==> config.mk <==
export PLATFORM = ihp-sg13g2
export DESIGN_NAME = bitmask_encoder_seq_flat
export DESIGN_NICKNAME = d
export VERILOG_FILES = /design/src/rtl/bitmask_encoder_seq_if.sv /design/src/rtl/bitmask_encoder_seq.sv /design/src/flat_wrapper.sv
export SDC_FILE = /design/constraint.sdc
export NUM_CORES = 1
export LEC_CHECK = 0
export BUFFER_PORTS_ARGS = -buffer_cell sg13g2_buf_2
export CAP_MARGIN = 20
export CORE_UTILIZATION = 57
export DETAILED_ROUTE_END_ITERATION = 6
export PLACE_DENSITY = 0.84
export SYNTH_ARGS = -nofsm -noshare
export SYNTH_HDL_FRONTEND = slang
export SYNTH_SLANG_ARGS = --single-unit
==> constraint.sdc <==
create_clock -name clk -period 1.8 [get_ports clk]
set_input_delay 0 -clock clk [delete_from_list [all_inputs] [get_ports clk]]
set_output_delay 0 -clock clk [all_outputs]
set_load 0.02 [all_outputs]
==> src/rtl/bitmask_encoder_seq_if.sv <==
// bitmask_encoder_seq_if: handshake bundle between a mask producer, the encoder and an index consumer
interface bitmask_encoder_seq_if #(
    parameter int N = 16,
    parameter int W = 4
);
    logic         in_valid;
    logic         in_ready;
    logic [N-1:0] in_vec;
    logic         out_valid;
    logic         out_ready;
    logic [W-1:0] out_idx;
    logic         out_last;
    logic         zero_drop;
    modport master (
        output in_valid, in_vec, out_ready,
        input  in_ready, out_valid, out_idx, out_last, zero_drop
    );
    modport slave (
        input  in_valid, in_vec, out_ready,
        output in_ready, out_valid, out_idx, out_last, zero_drop
    );
endinterface

==> src/rtl/bitmask_encoder_seq.sv <==
// bitmask_encoder_seq: streams the index of every set bit of an accepted mask, lowest first
module bitmask_encoder_seq #(
    parameter int N = 16,
    parameter int W = 4
) (
    input logic                   clk,
    input logic                   rst,
    bitmask_encoder_seq_if.slave  bus
);
    typedef enum logic {IDLE, EMIT} state_t;
    state_t       state_q, state_d;
    logic [N-1:0] pending_q, pending_d;
    logic         zero_drop_q, zero_drop_d;
    logic [W-1:0] idx;
    logic         in_ready, out_valid, out_last, accept, beat;
    // lowest set bit of the pending mask; scanning downward lets the lowest hit win
    always_comb begin
        idx = '0;
        for (int i = N - 1; i >= 0; i--)
            if (pending_q[i]) idx = W'(i);
    end
    // handshake decode, next pending mask and next state
    always_comb begin
        state_d     = state_q;
        pending_d   = pending_q;
        zero_drop_d = 1'b0;
        in_ready    = (state_q == IDLE) & ~rst;
        out_valid   = (state_q == EMIT) & ~rst;
        out_last    = out_valid & (pending_q != '0) & ((pending_q & (pending_q - 1'b1)) == '0);
        accept      = bus.in_valid & in_ready;
        beat        = out_valid & bus.out_ready;
        if (accept) begin
            zero_drop_d = (bus.in_vec == '0);
            pending_d   = bus.in_vec;
            state_d     = (bus.in_vec == '0) ? IDLE : EMIT;
        end
        if (beat) begin
            pending_d = pending_q & ~(N'(1) << idx);
            state_d   = out_last ? IDLE : EMIT;
        end
    end
    // state, pending mask and the registered zero-drop pulse
    always_ff @(posedge clk) begin
        if (rst) begin
            state_q     <= IDLE;
            pending_q   <= '0;
            zero_drop_q <= 1'b0;
        end else begin
            state_q     <= state_d;
            pending_q   <= pending_d;
            zero_drop_q <= zero_drop_d;
        end
    end
    assign bus.in_ready  = in_ready;
    assign bus.out_valid = out_valid;
    assign bus.out_idx   = idx;
    assign bus.out_last  = out_last;
    assign bus.zero_drop = zero_drop_q;
endmodule

==> src/flat_wrapper.sv <==
// flat-port wrapper written by rule: the top's interface ports become plain ports
module bitmask_encoder_seq_flat 
#(
    parameter int N = 16,
    parameter int W = 4
)
  (clk, rst, bus_in_valid, bus_in_vec, bus_out_ready, bus_in_ready, bus_out_valid, bus_out_idx, bus_out_last, bus_zero_drop);
  bitmask_encoder_seq_if #(.N(N), .W(W)) bus_i ();
  input logic clk;
  input logic rst;
  input wire logic [$bits(bus_i.in_valid)-1:0] bus_in_valid;
  input wire logic [$bits(bus_i.in_vec)-1:0] bus_in_vec;
  input wire logic [$bits(bus_i.out_ready)-1:0] bus_out_ready;
  output wire logic [$bits(bus_i.in_ready)-1:0] bus_in_ready;
  output wire logic [$bits(bus_i.out_valid)-1:0] bus_out_valid;
  output wire logic [$bits(bus_i.out_idx)-1:0] bus_out_idx;
  output wire logic [$bits(bus_i.out_last)-1:0] bus_out_last;
  output wire logic [$bits(bus_i.zero_drop)-1:0] bus_zero_drop;
  assign bus_i.in_valid = bus_in_valid;
  assign bus_i.in_vec = bus_in_vec;
  assign bus_i.out_ready = bus_out_ready;
  assign bus_in_ready = bus_i.in_ready;
  assign bus_out_valid = bus_i.out_valid;
  assign bus_out_idx = bus_i.out_idx;
  assign bus_out_last = bus_i.out_last;
  assign bus_zero_drop = bus_i.zero_drop;
  bitmask_encoder_seq #(.N(N), .W(W)) u_core (.clk(clk), .rst(rst), .bus(bus_i));
endmodule
==> summary.txt, run 1 <==
Post-synthesis compound-gate area fraction - 24.3%
Register Area - 904 um2
Clock tree buffer depth - 2
Tap Cells - 0
Placed Area - 2930 um2
Most common cell in the synthesized netlist - nor2_1
Simple-Gate Fraction of Synth Area - 35.0%
DR WL/cell - 27.4 um
Maximum VDD drop - 3720 uV
Mean Syn Cell Area - 13.1 um2
Cell count of the worst reg-to-reg path - 9
Filler Cell Count - 166
Synth cell types - 29
Reg-to-reg endpoint - u_core.state_q
Worst-path clk slew - 70 ps
Via Count - 2104
Worst Hold Class - input pin to register
Total CTS buffers - 5
Synth warnings - 1
DIE HEIGHT - 102 um
Main combinational cell family by area after synthesis - simple AND/OR/NAND/NOR gates
DRT iter0 DRCs - 316
CTS H-tree lvls - 2
Fin. max-slew vios - 0
Max-fanout violation count - 0
Worst setup startpoint - u_core.pending_q[9]
Ports - 28
First-pass GRT wire length - 12100 um
Fmax achieved - 538 MHz
Worst r2r src - u_core.pending_q[9]
Die Width - 102 um
N_diodes - 0
Worst slew margin - 85.3%
Layout Skew - 13.6 ps
Xor and xnor area share after synthesis - 0.565%
WS Path Type - register to register
Vias in the first global route - 1992
Layout overhead on the synthesized area - 36.0%
Total power - 1250 uW
RSZ-0062 raised after global routing - true
Worst Setup End Kind - register
Drt first pass iters - 5
Part of the Yosys area used for sequential elements - 34.4%
Cell taking the most area after synthesis - dfrbpq_1
Most used cell, CP - a221oi_1
Post-synthesis mux area share - 0%
Reg2reg setup slack - -60 ps
Nets - 319
Outcome - complete, but fails checks
Die area - 10400 um2
HPWL Detailed - 5140 um
Largest net degree at the start of global routing - 9
Final setup fails - 3
Hold depth - 3
Mapped Cells - 196
Clk Latency, worst-skew pair - 200 ps
Crit path max-delay cell type - nor4_1
DR vias/cell - 7.04
Routed WL - 8180 um
Synth cell count leaders - nor2_1, dfrbpq_1, a21oi_1, nand2_1, o21ai_1
Area of the multi-input gates - 1560 um2
Post-route DRC - 0
CP startpoint kind - register
PortBufs - 27
Critical Path RT - 1890 ps
Synth area leaders - dfrbpq_1, nor2_1, a21oi_1
Row cnt - 17
Fin area - 3490 um2
Endpoint of the worst hold-timing path - u_core.pending_q[14]
Fraction of layout cells with a size suffix above 1 - 21.1%
Leakage power - 0.0747 uW
Slew at the pin closest to its max-slew limit - 369 ps
Minimum clock period - 1860 ps
Yosys top cell area share - 34.4%
PwrDens - 357 nW/um2
Max-cap violations - 0
Final hold vios - 0
Synthesized area - 2570 um2
Clock Sinks - 18
Post-DRT Antenna Nets - 0
Starting Density - 59.9%
Crit-path cells - or2_1, buf_1, nor4_1, nand2_2, a221oi_1, nand2b_1, a221oi_1, and4_1, o21ai_1
CP Data Arrival Time - 1950 ps
Total grt overflow - 0
GRT Total Usage - 10.5%
Largest stage delay, worst path - 320 ps
RePlAce Congestion - 0.547
CTS tree - built
Root Driver - buf_2
Crit Path Max Fanout - 4
Flops & latches, synth - 18
Initial antenna violation count - 0
Final Cycle Share - 103%
Hold path start - bus_in_vec[14]
Setup WS post-layout - -58.3 ps
Failing checks - setup timing
Core ar. - 4290 um2
Top_reg_cell synth - dfrbpq_1
[critical path: cells and delay by family (launching register included)]
| family | cells | cell delay, ps |
|---|---|---|
| AOI/OAI and AO/OA | 3 | 420 |
| DFF | 1 | 230 |
| and+or+nand+nor | 5 | 1010 |
| buffers and inverters | 1 | 80 |
[metal layers]
metal	global-route usage [%]	wire length (um)	vias to the layer above
Metal5	0	60	-
Metal4	2.77	1420	14
Metal3	15.0	3380	250
Metal2	26.0	3320	927
Metal1	-	-	913
[through the flow]
| step | std cells | utilization, % | TNS (ps) | hold slack [ps] | setup slack, ps |
|---|---|---|---|---|---|
| CTS | 284 | 77.3 | 0 | 3.41 | 1.23 |
| detailed placement | 242 | 68.3 | 0 | 168 | 88.8 |
| finish | 299 | 81.5 | -124 | 6.33 | -58.3 |
| global placement | 242 | 68.3 | 0 | 166 | 200 |
| floorplan | 213 | - | 0 | 110 | 337 |
| global route | 299 | 81.5 | -447 | -2.98 | -191 |
[cells by family (layout without fill, tap and decap cells)]
logic type | Yosys count | count (layout)
AOI/OAI and AO/OA | 59 | 59
and+or+nand+nor | 98 | 98
buffers and inverters | 19 | 105
other | 1 | 18
xor gates and xnor gates | 1 | 1
DFF | 18 | 18
[sequential cells by signal, summed over array words and instances, names as in the netlist]
| name | flops |
|---|---|
| u_core.pending_q | 16 |
| u_core.bus.zero_drop | 1 |
| u_core.state_q | 1 |
[timing repair]
action | CTS | global route
resized for setup | 11 | 11
endpoints found under the hold margin | 6 | 3
pin swaps | 13 | 10
hold buffers | 4 | 3
endpoints found under the setup margin | 1 | 3
setup buffers | 31 | 13
[cell type report]
class / instances / area share [%]
clock buffer: 5 / 1.30
sequential: 18 / 25.9
inverter: 11 / 1.71
clock inverter: 2 / 0.312
multi-input combinational: 158 / 44.7
tie: 18 / 3.74
timing repair buffer: 87 / 22.3
[cells in the final DEF (no fill, tap or decap), types with 2 or more instances in the layout]
cell           count
a21o_1             9
a21oi_1           15
a221oi_1           6
a22oi_1           13
and2_1             8
buf_1             47
buf_2             35
buf_4              2
dfrbpq_1           6
dfrbpq_2          12
dlygate4sd3_1      7
inv_1             13
nand2_1           15
nand2_2            3
nand2b_1           5
nand3_1            2
nand4_1            8
nor2_1            23
nor2_2             3
nor2b_1            3
nor3_1             5
nor4_1             7
o21ai_1           15
or2_1              5
or2_2              2
or4_1              4
tiehi             18
[how the worst max path moves through the flow]
stage / to / slack, ps / cells past startpoint
floorplan: bus_out_last / 340 / 8
detailed placement: bus_out_last / 90 / 9
global placement: bus_out_last / 200 / 9
global route: bus_out_last / -190 / 10
CTS: bus_out_last / 1 / 9
finish: u_core.state_q / -60 / 9
[power by group]
group / internal (uW) / total, uW / switching, uW
clock: 58.7 / 155 / 96.2
sequential: 574 / 594 / 19.9
combinational: 206 / 496 / 290
(Power assumes the default switching activity.)
==> inputs of run 2 (changes only) <==
--- a/config.mk
+++ b/config.mk
@@ -10,6 +10,7 @@
 export CORE_UTILIZATION = 57
 export DETAILED_ROUTE_END_ITERATION = 6
 export PLACE_DENSITY = 0.84
+export REMOVE_ABC_BUFFERS = 1
 export SYNTH_ARGS = -nofsm -noshare
 export SYNTH_HDL_FRONTEND = slang
 export SYNTH_SLANG_ARGS = --single-unit
==> run 2 against run 1 <==
  * Global-route usage is 1.7 points lower
  * Highest routed layer unchanged
  * The run still ends with setup timing unresolved
  * Critical endpoint unchanged
  * Routed wire length shrank 12%
  * Largest power group unchanged
  * Clock power hardly changed
  * First-iteration DRC count fell by 1.9%
  * Critical path type unchanged
==> summary.txt, run 2 (synthesized netlist as in run 1, its figures left out) <==
Outcome - complete, but fails checks
Failing checks - setup timing
Total grt overflow - 0
Clock Sinks - 18
Worst Hold Class - input pin to register
PortBufs - 27
Leading cell type in the layout, fill and taps excluded - buf_1
Core ar. - 4290 um2
Largest register by flop count - u_core.pending_q
Max reg flops - 16
Reg-to-reg endpoint - u_core.state_q
WL Metal4 - 993 um
Leakage power - 0.0819 uW
Post-route DRC - 0
Die area - 10400 um2
Ports - 28
Routed WL - 7180 um
Register Area - 896 um2
Largest net degree at the start of global routing - 9
Worst Setup End Kind - register
PwrDens - 354 nW/um2
Final hold vios - 0
CTS H-tree lvls - 2
WS Path Type - register to register
Initial antenna violation count - 0
Slew at the pin closest to its max-slew limit - 340 ps
Vias in the first global route - 1716
HPWL Detailed - 4850 um
Endpoint of the worst hold-timing path - u_core.pending_q[5]
Worst r2r src - u_core.pending_q[7]
DR vias/cell - 7.02
Post-DRT Antenna Nets - 0
Max-fanout violation count - 0
Nets - 300
CP Data Arrival Time - 1980 ps
Row cnt - 17
Starting Density - 59.9%
DR WL Metal3 - 2870 um
Total power - 1160 uW
Crit Path Max Fanout - 6
GRT Total Usage - 8.80%
CP startpoint kind - register
Maximum VDD drop - 3210 uV
Drt first pass iters - 5
Via Count - 1966
Die Width - 102 um
Reg2reg setup slack - -90 ps
Hold depth - 3
Non-Filler Instances - 280
Final setup fails - 2
Fraction of layout cells with a size suffix above 1 - 17.5%
Clock tree buffer depth - 2
Fmax achieved - 528 MHz
Fin area - 3270 um2
Fin. max-slew vios - 0
RSZ-0062 raised after global routing - true
DRT iter0 DRCs - 310
First-pass GRT wire length - 10200 um
Total CTS buffers - 5
Placed cells - 241
DIE HEIGHT - 102 um
Commonest non-fill, non-tap cells in the layout - buf_1, buf_2, nor2_1, tiehi
Final Cycle Share - 105%
Metal2 wire length - 3260 um
Max-cap violations - 0
CTS tree - built
Layout Skew - 8.87 ps
Cell count of the worst reg-to-reg path - 12
Area of the multi-input gates - 1540 um2
Worst-path clk slew - 70 ps
Min Hold Slack - 8.23 ps
N_diodes - 0
Hold path start - bus_in_vec[5]
RePlAce Congestion - 0.543
Placed Area - 2920 um2
Filler Cell Count - 193
Worst slew margin - 86.4%
Root Driver - buf_2
Tap Cells - 0
Clk Latency, worst-skew pair - 200 ps
DR WL/cell - 25.6 um
Minimum clock period - 1890 ps
Critical Path RT - 1890 ps
Layout overhead on the synthesized area - 27.6%
Setup WS post-layout - -94.4 ps
Sum Neg Setup Slack - -158 ps
Highest Signal Layer - Metal5
run 2: what timing repair did:
item / 4_1_cts / 5_1_grt
endpoints found under the hold margin: 3 / 2
pin swaps: 2 / 9
gates resized for setup: 6 / 4
hold buffers: 3 / 2
gates cloned: 0 / 0
endpoints found under the setup margin: 1 / 2
setup buffers: 5 / 22
run 2: area by class of cell:
type	count	share of cell area, %
multi-input cells	158	47.1
inverters	11	1.83
clock buffers	5	1.39
flip-flops and latches	18	27.4
tie cells	18	3.99
repair buffers	68	18.0
clock inverters	2	0.332
run 2: worst max-delay path by stage:
stage,from,endpoint,slack [ps],cells after the start
finish,u_core.pending_q[7],u_core.state_q,-90,12
global route,u_core.pending_q[8],bus_out_last,-240,9
CTS,u_core.pending_q[5],bus_out_last,3,9
detailed placement,u_core.pending_q[4],bus_out_last,150,9
global placement,u_core.pending_q[6],bus_out_last,220,9
floorplan,u_core.pending_q[5],u_core.state_q,340,8
run 2: per-stage QoR:
stage | setup slack [ps] | utilization, %
floorplan | 337 | -
global placement | 220 | 68.1
detailed placement | 151 | 68.1
CTS | 3.16 | 71.6
global route | -240 | 76.4
finish | -94.4 | 76.4
run 2: per-layer routing:
layer / GRT usage, % / vias to the layer above
Metal1: - / 877
Metal3: 12.7 / 209
Metal4: 0.328 / 10
Metal2: 23.7 / 870
Metal5: 0 / -
run 2: power by group:
| part | switching, uW | total, uW | internal [uW] |
|---|---|---|---|
| clock network | 95.4 | 154 | 58.7 |
| registers | 23.0 | 596 | 573 |
| logic | 245 | 409 | 164 |
run 2: critical path, cell delays in order, from the launching register on:
cell	delay (ps)
dfrbpq_2	230
or4_2	290
or2_1	160
nor2_2	100
nand2_2	80
or4_1	260
a221oi_1	180
buf_1	110
buf_1	70
buf_1	60
buf_1	60
and4_1	160
o21ai_1	50
==> inputs of run 3 (changes only) <==
--- a/config.mk
+++ b/config.mk
@@ -7,7 +7,9 @@
 export LEC_CHECK = 0
 export BUFFER_PORTS_ARGS = -buffer_cell sg13g2_buf_2
 export CAP_MARGIN = 20
-export CORE_UTILIZATION = 57
+export CELL_PAD_IN_SITES_DETAIL_PLACEMENT = 1
+export CELL_PAD_IN_SITES_GLOBAL_PLACEMENT = 2
+export CORE_UTILIZATION = 35
 export DETAILED_ROUTE_END_ITERATION = 6
 export PLACE_DENSITY = 0.84
 export REMOVE_ABC_BUFFERS = 1
==> run 3 against run 2 <==
  * Critical endpoint is now bus_out_last
  * Die area is 40% higher
  * Flip-flop and latch count stayed put
  * The run still ends with setup timing unresolved
  * Power is 7.8% higher
  * Via count is 8.4% lower
  * Worst setup slack better by 88 ps
  * Critical path depth is 3 lower
  * First-iteration DRC count is 65% lower
  * Critical path type is now register to output port
  * Design area is 2.8% higher
==> summary.txt, run 3 (synthesized netlist as in run 1, its figures left out) <==
Worst setup startpoint - u_core.pending_q[7]
Failing checks - setup timing
Largest net degree at the start of global routing - 9
Filler Cell Count - 548
Final Cycle Share - 100%
Crit-path cells - or4_2, or2_1, nor2_2, nand2_2, or4_1, a221oi_1, nand4_1, a221oi_1, buf_2
WL Metal4 - 507 um
Max reg flops - 16
CTS H-tree lvls - 2
Largest stage delay, worst path - 300 ps
Register Area - 891 um2
WS Path Type - register to output port
CTS tree - built
Vias in the first global route - 1919
Root Driver - buf_4
N_diodes - 0
Fraction of layout cells with a size suffix above 1 - 17.2%
Max-cap violations - 0
Initial antenna violation count - 0
Tap Cells - 0
Leading cell type in the layout, fill and taps excluded - buf_1
Slew at the pin closest to its max-slew limit - 331 ps
Drt first pass iters - 4
Reg2reg setup slack - 150 ps
First-pass GRT wire length - 11800 um
Clock Sinks - 18
Largest register by flop count - u_core.pending_q
Worst-path clk slew - 40 ps
Post-DRT Antenna Nets - 0
Minimum clock period - 1810 ps
Crit path max-delay cell type - or4_2
Critical Path RT - 1800 ps
GRT Total Usage - 7.33%
Clock tree buffer depth - 2
Die area - 14600 um2
DRT iter0 DRCs - 108
Fmax achieved - 553 MHz
Max-fanout violation count - 0
Sum Neg Setup Slack - -6.70 ps
Starting Density - 36.3%
Stages on the worst setup path - 9
Crit-path leading delay family - simple AND/OR/NAND/NOR gates
Leakage power - 0.214 uW
RSZ-0062 raised after global routing - true
Crit Path Max Fanout - 5
Most used cell, CP - a221oi_1
Total power - 1250 uW
Outcome - complete, but fails checks
DR WL Metal3 - 3330 um
RePlAce Congestion - 0.533
Fin. max-slew vios - 0
Placed Area - 3010 um2
Fin area - 3370 um2
PwrDens - 371 nW/um2
Nets - 311
Cell count of the worst reg-to-reg path - 9
Routed WL - 7580 um
Worst Hold Class - input pin to register
Final setup fails - 1
Commonest non-fill, non-tap cells in the layout - buf_1, buf_2, nor2_1, tiehi
Post-route DRC - 0
PortBufs - 27
Worst path buffer plus inverter count - 1
Total grt overflow - 0
Layout Skew - 4.24 ps
Row cnt - 22
Ports - 28
Setup WS post-layout - -6.70 ps
Clk Latency, worst-skew pair - 190 ps
Via Count - 1800
CP Data Arrival Time - 1810 ps
Core ar. - 7070 um2
HPWL Detailed - 5850 um
Die Width - 121 um
Worst r2r src - u_core.pending_q[8]
Maximum VDD drop - 2740 uV
Worst slew margin - 86.8%
DR vias/cell - 6.19
Layout overhead on the synthesized area - 31.2%
Worst Setup End Kind - output port
Reg-to-reg endpoint - u_core.state_q
CP startpoint kind - register
DIE HEIGHT - 121 um
Layout Utilization - 47.7%
Final hold vios - 0
Metal2 wire length - 3710 um
Area of the multi-input gates - 1560 um2
Min Hold Slack - 4.01 ps
Crit path to - bus_out_last
Total CTS buffers - 5
DR WL/cell - 26.0 um
==> run 3: cell types whose count changed in the layout (fill, tap and decap cells not counted), sizes merged <==
| cell | before | now |
|---|---|---|
| buf | 68 | 82 |
| dlygate4sd3 | 5 | 2 |
==> run 3: cell type report <==
type	count	area share (%)
inverter	11	1.78
clock inverter	2	0.323
timing repair buffer	79	19.1
tie	18	3.88
sequential	18	26.5
multi-input combinational	158	46.3
clock buffer	5	2.16
==> run 3: worst register-to-register path, stage by stage (launching register included) <==
cell	delay, ps
dfrbpq_1	200
or2_1	160
nor4_1	300
nand2_2	120
buf_1	130
o21ai_1	110
nand2_1	120
a221oi_1	150
and4_1	200
o21ai_1	60
==> run 3: per-stage QoR <==
step / setup WS [ps] / std cells
after CTS: 6.60 / 274
after global routing: -137 / 291
after global placement: 23.3 / 253
final: -6.70 / 291
after detailed placement: 80.5 / 253
after floorplan: 337 / 205
==> run 3: routing by layer <==
metal	vias up	global-route usage, %	share of wire, %
Metal5	-	0	0.44
Metal1	897	-	-
Metal2	828	18.1	49
Metal3	70	11.7	44
Metal4	5	0.295	6.7
==> run 3: worst min-delay path by stage <==
stage                               from              endpoint  depth (start not counted)
after global placement               rst   u_core.pending_q[1]                          2
after detailed placement             rst   u_core.pending_q[3]                          2
final                      bus_in_vec[0]   u_core.pending_q[0]                          3
after floorplan                      rst  u_core.pending_q[12]                          1
after CTS                 bus_in_vec[13]  u_core.pending_q[13]                          3
after global routing      bus_in_vec[13]  u_core.pending_q[13]                          3
==> run 3: repair_timing <==
action                     CTS  global route
setup buffers               12            20
pin swaps                    3            19
gates resized for setup      2             8
hold endpoints to repair     4             0
setup endpoints to repair    1             2
hold buffers                 2             0
==> run 3: power breakdown <==
part	internal [uW]	switching, uW
sequential	575	19.4
clock	105	96.6
combinational	186	267
total	866	383
